File: src/rtl/arbiter_rr_n.sv
// arbiter_rr_n: N-channel round-robin arbiter, valid/ready on every channel, registered output with source ID.
// Define ARBITER_RR_N_LOCK_EN to hold the grant on one channel until its i_last beat (packet lock).
module arbiter_rr_n #(
  parameter int N_CH   = 4,
  parameter int DATA_W = 16,
  localparam int ID_W  = $clog2(N_CH)
) (
  input  logic                     i_clk,
  input  logic                     i_reset,
  input  logic [N_CH-1:0]          i_valid,
  input  logic [N_CH*DATA_W-1:0]   i_data,
  input  logic [N_CH-1:0]          i_last,
  output logic [N_CH-1:0]          o_ready,
  output logic                     o_valid,
  output logic [DATA_W-1:0]        o_data,
  output logic [ID_W-1:0]          o_id,
  output logic                     o_last,
  input  logic                     i_ready
);

  logic [ID_W-1:0]   ptr_p1;
  logic              vld_p1;
  logic [DATA_W-1:0] data_p1;
  logic [ID_W-1:0]   id_p1;
  logic              last_p1;

  logic [N_CH-1:0]   elig_p0;
  logic [N_CH-1:0]   gnt_p0;
  logic [ID_W-1:0]   gnt_id_p0;
  logic [DATA_W-1:0] gnt_data_p0;
  logic              gnt_last_p0;
  logic [ID_W-1:0]   cand_p0;
  logic              found_p0;
  logic              load_p0;
  logic              xfer_p0;

  // Wraps with an explicit compare so non-power-of-2 channel counts never alias through ID_W overflow.
  function automatic logic [ID_W-1:0] next_ch(input logic [ID_W-1:0] p, input int off);
    logic [ID_W:0] s;
    s = {1'b0, p} + (ID_W+1)'(off);
    if (s >= (ID_W+1)'(N_CH)) s = s - (ID_W+1)'(N_CH);
    return s[ID_W-1:0];
  endfunction

`ifdef ARBITER_RR_N_LOCK_EN
  logic            lock_p1;
  logic [ID_W-1:0] lock_ch_p1;

  always_comb begin
    elig_p0 = '0;
    if (lock_p1) elig_p0[lock_ch_p1] = i_valid[lock_ch_p1];
    else         elig_p0 = i_valid;
  end

  always_ff @(posedge i_clk) begin
    if (i_reset) begin
      lock_p1    <= 1'b0;
      lock_ch_p1 <= '0;
    end else if (xfer_p0) begin
      lock_p1    <= !gnt_last_p0;
      lock_ch_p1 <= gnt_id_p0;
    end
  end
`else
  assign elig_p0 = i_valid;
`endif

  // Stage p0: round-robin search from ptr+1, grant and payload select
  always_comb begin
    gnt_p0      = '0;
    gnt_id_p0   = '0;
    gnt_data_p0 = '0;
    gnt_last_p0 = 1'b0;
    cand_p0     = '0;
    found_p0    = 1'b0;
    for (int i = 1; i <= N_CH; i++) begin
      cand_p0 = next_ch(ptr_p1, i);
      if (!found_p0 && elig_p0[cand_p0]) begin
        found_p0         = 1'b1;
        gnt_p0[cand_p0]  = 1'b1;
        gnt_id_p0        = cand_p0;
        gnt_data_p0      = i_data[cand_p0*DATA_W +: DATA_W];
        gnt_last_p0      = i_last[cand_p0];
      end
    end
  end

  assign load_p0 = !vld_p1 || i_ready;
  // Reset gates o_ready so no beat is accepted upstream at an edge that discards it.
  assign o_ready = gnt_p0 & {N_CH{load_p0 && !i_reset}};
  assign xfer_p0 = |o_ready;

  // Stage p1: output register and grant pointer, both advance only on an accepted input beat
  always_ff @(posedge i_clk) begin
    if (i_reset) begin
      vld_p1  <= 1'b0;
      data_p1 <= '0;
      id_p1   <= '0;
      last_p1 <= 1'b0;
      ptr_p1  <= ID_W'(N_CH-1);
    end else if (xfer_p0) begin
      vld_p1  <= 1'b1;
      data_p1 <= gnt_data_p0;
      id_p1   <= gnt_id_p0;
      last_p1 <= gnt_last_p0;
      ptr_p1  <= gnt_id_p0;
    end else if (i_ready) begin
      vld_p1  <= 1'b0;
    end
  end

  assign o_valid = vld_p1;
  assign o_data  = data_p1;
  assign o_id    = id_p1;
  assign o_last  = last_p1;

endmodule
File: config.mk
export PLATFORM = asap7
export DESIGN_NAME = arbiter_rr_n
export DESIGN_NICKNAME = d
export VERILOG_FILES = /design/src/rtl/arbiter_rr_n.sv
export SDC_FILE = /design/constraint.sdc
export NUM_CORES = 1
export LEC_CHECK = 0
export BUFFER_PORTS_ARGS = -buffer_cell BUFx2_ASAP7_75t_R
export CAP_MARGIN = 20
export CORE_MARGIN = 2
export CORE_UTILIZATION = 56
export CORNER = BC
export CTS_CLUSTER_DIAMETER = 40
export CTS_CLUSTER_SIZE = 28
export DETAILED_ROUTE_END_ITERATION = 16
export PLACE_DENSITY = 0.85
export SYNTH_ARGS = -nofsm -noshare
export SYNTH_HDL_FRONTEND = slang
export SYNTH_SLANG_ARGS = --single-unit
File: constraint.sdc
# times in ps, capacitances in fF
create_clock -name i_clk -period 348 [get_ports i_clk]
set_clock_uncertainty 20 [all_clocks]
set_input_delay 17.4 -clock i_clk [delete_from_list [all_inputs] [get_ports i_clk]]
set_output_delay 17.4 -clock i_clk [all_outputs]
set_load 1 [all_outputs]
# Word-level counts from Yosys, hierarchy flattened

Cells that the tools add are included.

$add $sub $neg: 8
Multiplexer cells: 49
$lt $le $gt $ge: 12
Reduce and logical (&&, ||, !) cells: 16
Shift-type cells: 4
Bitwise gates (word level): 4

Operators with widths:

| cell                                                               | number |
|---|---|
| indexed part select 64 x 7 -> 16 bit                               | 4 |
| 2-to-1 mux 16 bit                                                  | 4 |
| 2-to-1 mux 1 bit                                                   | 21 |
| binary-select mux 1 bit (select 2 bit)                             | 8 |
| 2-to-1 mux 2 bit                                                   | 8 |
| 2-to-1 mux 4 bit                                                   | 4 |
| greater-or-equal comparator 3 bit (second input constant)          | 4 |
| < comparator 2 x 3 -> 1 bit (second input constant)                | 4 |
| OR 4 bit                                                           | 3 |
| demux 1 bit (select 2 bit)                                         | 4 |
| greater-or-equal comparator 2 x 1 -> 1 bit (second input constant) | 4 |
| logical AND 1 bit                                                  | 8 |
| subtractor 2 x 1 -> 2 bit (second input constant)                  | 4 |
| adder 2 x 2 -> 3 bit (second input constant)                       | 2 |
| logical NOT 1 bit                                                  | 5 |
| AND 4 bit                                                          | 1 |
| OR reduction 4 bit                                                 | 1 |
| adder 2 x 1 -> 3 bit (second input constant)                       | 1 |
| adder 2 x 3 -> 3 bit (second input constant)                       | 1 |
| nonzero test 2 bit                                                 | 1 |
| logical OR 1 bit                                                   | 1 |

Register bits after elaboration: 22
Output and inout port bits: 24
Input bits: 75

# Logic depth before layout (Yosys ltp)

Gate-level depths: netlist of run 1.

Word-level depth: 18
Depth in mapped cells: 8
Depth with buffers taken out: 5

# Worst setup path before layout of run 1

OpenSTA, ideal clock, no wires.

Kind: register -> register
Start point: register ptr_p1[1]
End point: register data_p1[7] (netlist: o_data[7])
Path buffers: 2
Cell stages (with the launch flop): 8
Setup slack: 121.8 ps
Clock period less this slack: 226.2 ps
Setup time: 9.2 ps
Arrival: 197.0 ps
Cell sequence: DFFHQNx1 BUFx6f AND2x4 AO21x1 BUFx2 OA211x2 OR4x1 AO32x1

Word-level cells in the longest chain between the ends: 17

RTL lines:

| what                                                          | RTL line | source |
|---|---|---|
| from (decl)                                                   | 21       | `logic [ID_W-1:0] ptr_p1;` |
| from (signal assigned)                                        | 100      | `ptr_p1 <= ID_W'(N_CH-1);` |
| from (signal assigned)                                        | 106      | `ptr_p1 <= gnt_id_p0;` |
| branches (longest 17 deep; another with adder 2 x 1 -> 3 bit) | --       |  |
| to (signal assigned)                                          | 103      | `data_p1 <= gnt_data_p0;` |
| to (decl)                                                     | 23       | `logic [DATA_W-1:0] data_p1;` |

Several ways; the timed one is not identified. The select of a mux whose other input is x is not followed.
A chain may end at the register's enable or synchronous reset.

# Worst setup path in the final report of run 1

Start point: register ptr_p1[0]
End point: output port o_ready[1]

Word-level cells in the longest chain between the ends: 16

RTL lines:

| what                                                          | RTL line | source |
|---|---|---|
| branches (longest 14 deep; another with adder 2 x 1 -> 3 bit) | --       |  |
| 2-to-1 mux 4 bit (*)                                          | 78       | `if (!found_p0 && elig_p0[cand_p0]) begin` |
| AND 4 bit (*)                                                 | 90       | `assign o_ready = gnt_p0 & {N_CH{load_p0 && !i_reset}};` |
| to (decl)                                                     | 13       | `output logic [N_CH-1:0] o_ready,` |

Mark *: on every way between the ends. The select of a mux whose other input is x is not followed.

==> reports/results.ini, run 1 <==
[global_route]
grt_max_degree=47
grt_use_total_pct=8.66
grt_use_m2_pct=18.1
top_usage_layer=M2
m3_usage_pct=18.1
m4_usage_pct=3.17
overflow=0
grt_pass1_vias=3542
grt_pass1_wl_mm=1.76

[sta]
final-setup-viol-count=0
slew_headroom_pct=67.3
fin_crit_ps=287
clock.fmax_mhz=3480
slew_viol_final=0
rsz0062_at_grt=no
fin_crit_sh_pct=82.5
hold_viol=0
tightest_slew_ps=105
fin_tns_setup_ps=0

[floorplanning]
die_area_um2=155
initial_core_util_pct=59.0
num_rows=30
die_h_um=12.5
ioPinCount=99
die_w_um=12.5
coreArea_um2=67.8

[worst_setup_path]
crit_type=register to primary output
crit_chain=BUFx3, OA211x2, AO21x1, AND2x2, BUFx2
critical-path-top-delay-family=compound AO/OA/AOI/OAI gates
critical_path_peak_fanout=37
crit_arrival_ps=250
crit_slowest_cell=DFFHQNx2
slowest_delay_ps=63
critPathRequiredTime_ps=311
cp_num_buf_inv=2
cp-end-kind=primary output
cp-start-kind=register

[run]
drv_cap=0

[clock_tree]
clock_latency_ps=37
htreeDepth=1
post-cts-setup-buffers=0
cts_resized=0
cts.sinks=22
cts.reportedPaths.clkPinSlew_ps=30
cts_tree=done
cts_buffers=3
cts_root_buffer=BUFx2
clk_path_buf_depth=2

[yosys]
syn_area_per_cell_um2=0.106
synth_cell_types=28
synthFlopType=DFFHQNx1
yosys_warnings=1
ys_seq_area_share_pct=16.0
ys_async_sr_fraction_pct=0
synth_area_um2=40.0
syn-num-nets=453
synthCells=378
ys_ff_latch=22

[routing]
wirelength_m2_um=386
firstDrtPassIters=4
via_count=3916
wl_m4_um=160
wl_m3_um=543
route.detailed.drc=0
wire_per_inst_um=2.28
vias_per_cell=7.74
routed_wl_mm=1.16
dr.first_iter.drc_count=134
ant_nets=0

[run_status]
status=finished, final reports clean

[pwr]
power.leakage_nw=32.0
switching_share_pct=35.8
comb_power_share_pct=59.5
switchingPower_w=0.000155
max-vdd-ir-drop_mv=2.34
power_frac_clock_pct=11.7
power_per_cell_area_nw_per_um2=9420
intPower_w=0.000277
seq_power_share_pct=28.8

[place]
dpl.hpwl_um=860
dpl.cell_count=498
postPlaceCellArea_um2=45.2
port-buffer-count=98
gp_congestion=0.587

[cells_and_area]
final_cell_mix=105 x BUFx2, 76 x AO21x1, 73 x AND2x2, 40 x OA211x2, 37 x OA21x2
final_cell_area_um2=45.8
final_cell_count_no_fill=506
fin_util_pct=67.6
drive_gt1_share_pct=59.6
final_common_cell=BUFx2
syn_to_final_growth_pct=14.5
diodes=0
nets=522

[hold_path]
hold_path.class=input port to register

-- cells by family after synthesis --
logic type,share of synthesized area (%)
buffers and inverters,13.3
AOI/OAI and AO/OA,46.3
DFF,16.0
and+or+nand+nor,24.3
-- tightest hold or removal path, delay by kind of cell --
| family | cells | cell delay (ps) |
|---|---|---|
| buffers and inverters | 3 | 36 |
| AO/OA/AOI/OAI | 1 | 19 |
-- cell type report --
class                      count  area, µm²
fill                         428       22.0
timing repair buffer         105       7.76
sequential                    22       6.43
inverter                      28       1.28
multi-input combinational    287       28.3
clock buffer                   4      0.335
tap                           60       1.75
-- power groups by stage --
stage          registers, W  logic, W  clock network (W)
6_report           0.000124  0.000257          0.0000507
5_1_grt            0.000125  0.000266          0.0000536
4_1_cts            0.000124  0.000255          0.0000506
3_5_place_dp       0.000128  0.000253                  0
2_1_floorplan      0.000124  0.000221                  0
3_3_place_gp       0.000128  0.000250                  0
-- flip-flops by register name, indices dropped and copies added, names as in the netlist --
name / count
o_last: 1
ptr_p1: 2
o_valid: 1
o_id: 2
o_data: 16
-- stage by stage --
stage	hold slack, ps	total power, W	worst slack, ps
global route	1.71	0.000445	49.0
finish	2.19	0.000432	61.0
global placement	8.64	0.000378	88.7
CTS	0.447	0.000430	59.1
detailed placement	8.62	0.000381	86.1
floorplan	-7.87	0.000346	122
-- synth_stat cells (3+ instances only) --
master,n,area (µm²)
BUFx6f,8,1.17
INVx1,26,1.14
OA211x2,40,4.67
AND3x1,3,0.262
AND2x2,73,6.39
OA21x2,37,3.78
BUFx2,23,1.68
AOI21x1,3,0.350
BUFx3,6,0.525
DFFHQNx1,22,6.42
AO21x1,76,6.65
NOR2x1,5,0.437
AO32x1,18,2.10
OAI21x1,4,0.467
OR4x1,18,1.84
-- layer usage --
metal  up-vias  part of all wire (%)
M7           -                     0
M6           0                     0
M5           0                   5.7
M4          64                    14
M3         332                    47
M2        2016                    33
M1        1504                     -
-- repair_timing --
| item | CTS | global route |
|---|---|---|
| endpoints found under the hold margin | 5 | 0 |
| hold buffers | 4 | 0 |
| setup endpoints to repair | 0 | 0 |
-- path summary, 6_finish.rpt --
| kind | from | endpoint | slack [ps] | cells past startpoint |
|---|---|---|---|---|
| worst max-delay path | ptr_p1[0] | o_ready[1] | 61 | 5 |
| worst min-delay path | i_reset | o_id[1] | 2 | 4 |
| worst min register to register | o_data[9] | o_data[9] | 25 | 2 |
| worst max register to register | ptr_p1[0] | o_data[13] | 88 | 5 |
Note: power is estimated with default switching activity, not from simulation.
==> run 2, diff against run 1 <==
- ABC_AREA: default -> 1
- PLACE_DENSITY: 0.85 -> 0.81
- clock period: 348 -> 290 ps (I/O delays scaled with it)
==> run 2 against run 1 <==
  * Critical path type is now register to register
  * Core utilization grew 2.5 points
  * Count of clock-buffer cells in the layout fell by 1
  * Cell count up 43%
  * Register-to-register slack got worse by 94 ps
  * Sequential share of layout area is 4.5 points lower
  * Hold slack worse by 1.4 ps
  * Critical endpoint is now o_data[7]
  * The flow now finishes with violations (negative setup slack)
  * First-iteration DRC count fell by 4.5%
==> reports/results.ini, run 2 <==
[yosys]
syn_area_per_cell_um2=0.103
synthFlopType=DFFHQNx1
synth_cell_types=21
ys_seq_area_share_pct=11.4
synth.cells.most_frequent=110 x AO21x1, 104 x AND2x2, 91 x NAND2x1, 47 x NAND3x1, 36 x INVx1
ys_top_cells_by_area=AO21x1 17%, AND2x2 16%, NAND2x1 14%
yosys_warnings=1
yosysMostFrequentCell=AO21x1
syn-num-nets=619
ys_ff_latch=22
ys_async_sr_fraction_pct=0
synth_area_um2=56.2
synthCells=544
synth_top_cell_by_area=AO21x1
yosysTopAreaCellShare_pct=17.1

[sta]
fin_crit_sh_pct=102
clock.fmax_mhz=3380
rsz0062_at_grt=yes
slew_viol_final=0
fin_crit_ps=296
finalWorstSetupSlack_ps=-5.53
hold_viol=0
final-setup-viol-count=19
tightest_slew_ps=67.8
whs_ps=0.740
slew_headroom_pct=78.8

[routing]
dr.first_iter.drc_count=128
vias_per_cell=6.82
via_count=4941
routed_wl_mm=1.34
wire_per_inst_um=1.85
firstDrtPassIters=3
ant_nets=0
route.detailed.drc=0

[cells_and_area]
final_cell_mix=110 x AO21x1, 104 x AND2x2, 103 x BUFx2, 90 x NAND2x1, 47 x NAND3x1
largest_reg_flops=16
nets=729
final_common_cell=AO21x1
drive_gt1_share_pct=43.0
diodes=0
syn_to_final_growth_pct=20.5

[clock_tree]
cts_tree=done
cts_root_buffer=BUFx2
cts.sinks=22
clock_latency_ps=36
cts.reportedPaths.clkPinSlew_ps=30
cts_buffers=3
htreeDepth=1
clk_path_buf_depth=2

[place]
pre_cts_slack_ps=-1.39
gp_congestion=0.574
dpl.hpwl_mm=1.08
port-buffer-count=98

[hold_path]
min_delay_path_depth=6
whs_endpoint=o_data[12]
hold_path.class=input port to register
min_from=i_data[12]

[pwr]
power_per_cell_area_nw_per_um2=32700
power.leakage_nw=47.4
max-vdd-ir-drop_mv=11.4

[worst_setup_path]
crit_slowest_cell=DFFHQNx2
cp-start-kind=register
crit_chain=BUFx6f, NOR2x1, OAI21x1, NAND2x2, BUFx6f, NOR2x1, OAI21x1, NAND3x1, OAI21x1, NAND2x2, BUFx6f, NAND2x1, AOI21x1
cp_num_buf_inv=3
cp-end-kind=register
critPathRequiredTime_ps=294
critical-path-top-delay-family=simple AND/OR/NAND/NOR gates
r2r-end=o_data[7]
critical_path_peak_fanout=13
r2r_cells=13
crit_arrival_ps=299
r2r-start=ptr_p1[0]
slowest_delay_ps=51
crit_type=register to register
rrSetupSlack_ps=-6

[global_route]
grt_max_degree=38
grt_pass1_vias=4576
grt_pass1_wl_mm=2.18
grt_use_total_pct=8.07
overflow=0

[floorplanning]
num_rows=36
die_h_um=14.0
die_area_um2=196
initial_core_util_pct=58.2
die_w_um=14.0
ioPinCount=99
coreArea_um2=96.6

[run_status]
violations=negative setup slack
status=complete, but fails checks

[run]
drv_cap=0

## run 2: worst max-delay path by stage
stage	startpoint	to	slack [ps]	depth (start not counted)
2_1_floorplan	ptr_p1[0]	o_id[0]	0.7	14
3_3_place_gp	ptr_p1[1]	o_id[0]	2	13
3_5_place_dp	ptr_p1[0]	ptr_p1[0]	-1	13
4_1_cts	ptr_p1[0]	o_ready[0]	0.4	11
5_1_grt	ptr_p1[0]	o_data[7]	-15	13
6_report	ptr_p1[0]	o_data[7]	-6	13
## run 2: layout make-up
| class | instances | area (µm²) |
|---|---|---|
| Timing Repair Buffer | 146 | 12.3 |
| Sequential cell | 22 | 6.44 |
| Tap cell | 72 | 2.10 |
| Clock buffer | 3 | 0.219 |
| Multi-Input combinational cell | 445 | 45.0 |
| Fill cell | 549 | 28.9 |
| Inverter | 36 | 1.60 |
| Clock inverter | 1 | 0.0729 |
## run 2: stage by stage
step	instances	utilization [%]	area (µm²)	TNS [ps]	power [W]
floorplan	544	-	56.4	0	0.00181
global placement	707	68.2	65.8	0	0.00207
detailed placement	707	68.2	65.8	-3.07	0.00209
CTS	721	69.5	67.1	0	0.00218
global route	725	70.1	67.7	-231	0.00230
finish	725	70.1	67.7	-44.3	0.00222
## run 2: report_power, final
group / internal [W] / total (W) / leakage [nW] / switching [W]
logic: 0.000838 / 0.00191 / 43.6 / 0.00107
registers: 0.000229 / 0.000251 / 3.59 / 0.0000216
clock network: 0.0000162 / 0.0000537 / 0.179 / 0.0000375
total: 0.00108 / 0.00222 / 47.4 / 0.00113
## run 2: worst register-to-register path: cells and delay by family (launching register included)
kind | cells | stage delay [ps]
buffers and inverters | 3 | 59
and+or+nand+nor | 6 | 96
DFF | 1 | 51
AOI/OAI and AO/OA | 4 | 56
## run 2: routing by layer
metal / track usage [%] / vias up / routed length (µm)
M7: 0 / - / 0
M5: 1.89 / 0 / 45
M6: 0 / 0 / 0
M1: - / 2005 / -
M3: 15.8 / 298 / 633
M4: 2.78 / 51 / 149
M2: 18.6 / 2587 / 511
## run 2: cells by family after synthesis
group           share of synthesized area (%)
buf+inv                                  8.95
flops                                    11.4
xor+xnor                                0.571
simple gates                             48.1
compound gates                           30.9
## run 2: repair_timing
action                                  CTS  global route
hold buffers                              3             0
endpoints found under the hold margin    20             0
pin swaps                                 1             2
setup buffers                             6             4
endpoints found under the setup margin   22            26
resized for setup                         2             6
cloned                                    1             0
==> run 3, diff against run 2 <==
- CELL_PAD_IN_SITES_DETAIL_PLACEMENT: default -> 0
- CELL_PAD_IN_SITES_GLOBAL_PLACEMENT: default -> 2
- CORE_UTILIZATION: 56 -> 33
- PLACE_DENSITY: 0.81 -> 0.8
==> run 3 against run 2 <==
  * The run still ends with negative setup slack unresolved
  * Via count up 0.71%
  * Sequential power hardly changed
  * Fmax shrank 0.21%
  * Critical path type is now register to primary output
  * Critical endpoint is now o_ready[3]
  * Largest power group unchanged
  * Highest routed layer unchanged
==> reports/results.ini, run 3 (same netlist as run 2, synthesis figures left out) <==
[run_status]
status=complete, but fails checks
violations=negative setup slack

[cells_and_area]
diodes=0
largest_reg_flops=16
syn_to_final_growth_pct=29.2
drive_gt1_share_pct=48.5
final_cell_mix=110 x AO21x1, 104 x AND2x2, 100 x BUFx2, 82 x NAND2x1, 76 x BUFx3
nets=771
final_common_cell=AO21x1
fillers=888

[clock_tree]
cts.sinks=22
clk_path_buf_depth=2
cts.reportedPaths.clkPinSlew_ps=19
htreeDepth=1
clock_latency_ps=40
cts_tree=done
cts_root_buffer=BUFx4
cts_buffers=3

[sta]
whs_ps=0.337
clock.fmax_mhz=3380
fin_crit_ps=296
hold_viol=0
slew_headroom_pct=72.9
slew_viol_final=0
final-setup-viol-count=6
fin_crit_sh_pct=102
finalWorstSetupSlack_ps=-6.15
rsz0062_at_grt=yes
tightest_slew_ps=86.8

[routing]
ant_nets=0
route.detailed.drc=0
routed_wl_mm=1.49
dr.first_iter.drc_count=107
vias_per_cell=6.31
via_count=4976
firstDrtPassIters=4
wire_per_inst_um=1.89

[place]
gp_congestion=0.543
pre_cts_slack_ps=-5.69
port-buffer-count=98
dpl.hpwl_mm=1.22

[floorplanning]
coreArea_um2=164
die_area_um2=291
ioPinCount=99
die_h_um=17.0
initial_core_util_pct=34.2
num_rows=47
die_w_um=17.0

[hold_path]
hold_path.class=input port to register

[worst_setup_path]
crit_arrival_ps=262
cp-start-kind=register
crit_chain=BUFx6f, AND2x4, OAI21x1, NAND2x2, BUFx3, NOR2x2, NAND3x1, NAND3x1, BUFx3, NAND2x1, INVx1, BUFx3
critical-path-top-delay-family=buffers and inverters
critPathRequiredTime_ps=256
slowest_delay_ps=53
cp-end-kind=primary output
critical_path_peak_fanout=6
cp_num_buf_inv=5
crit_slowest_cell=DFFHQNx2
cpMostUsedCell=BUFx3
crit_type=register to primary output

[global_route]
grt_pass1_vias=4820
grt_use_total_pct=6.16
grt_pass1_wl_mm=2.37
grt_max_degree=45
overflow=0

[pwr]
power.leakage_nw=50.9
power_per_cell_area_nw_per_um2=33200
max-vdd-ir-drop_mv=7.45

[run]
drv_cap=0

## run 3: changes by cell type in the layout (fill, tap and decap cells not counted), sizes merged
cell  previous run  this run
BUF            149       192
INV             37        36
## run 3: path summary, 6_finish.rpt
path	start	end	slack [ps]	depth (start not counted)
worst min-delay path	i_data[41]	o_data[9]	0.3	6
worst min register to register	o_id[1]	o_id[1]	28	2
worst max-delay path	ptr_p1[0]	o_ready[3]	-6	12
worst max register to register	ptr_p1[0]	o_data[0]	-1	14
## run 3: cell type report
| class | instances | area (µm²) | area share [%] |
|---|---|---|---|
| sequential | 22 | 6.44 | 8.88 |
| multi-input combinational | 445 | 45.7 | 62.9 |
| clock buffer | 4 | 0.379 | 0.522 |
| tap | 94 | 2.74 | 3.78 |
| inverter | 36 | 1.65 | 2.27 |
| timing repair buffer | 188 | 15.7 | 21.7 |
## run 3: metrics by stage
stage / setup TNS [ps] / instances / area (µm²) / util, % / power (W)
after global placement: -2.46 / 761 / 69.2 / 42.0 / 0.00219
final: -22.8 / 789 / 72.6 / 44.1 / 0.00241
after floorplan: 0 / 544 / 56.4 / - / 0.00181
after global routing: -183 / 789 / 72.6 / 44.1 / 0.00251
after CTS: -19.9 / 785 / 71.7 / 43.6 / 0.00235
after detailed placement: -54.4 / 761 / 69.2 / 42.0 / 0.00221
## run 3: worst min-delay path, delay by kind of cell
family,cells,cell delay [ps]
AO/OA/AOI/OAI,3,30
AND/OR/NAND/NOR,2,16
buffers and inverters,1,11
## run 3: routing by layer
metal  vias to the layer above  global-route usage (%)  wire [µm]
M1                        2089                       -          -
M2                        2619                    13.8        612
M3                         216                    12.5        696
M4                          52                    2.16        130
M5                           0                    1.28         50
M6                           0                       0          0
M7                           -                       0          0
## run 3: report_power, final
part	switching [W]	internal, W
logic	0.00114	0.000952
clock network	0.0000356	0.0000294
registers	0.0000229	0.000229
total	0.00120	0.00121
## run 3: what timing repair did
item,in CTS,in global routing
pin swaps,20,13
hold buffers,4,0
setup buffers,14,3
setup endpoints to repair,22,23
hold endpoints to repair,20,0
cloned,2,1
gates resized for setup,15,13
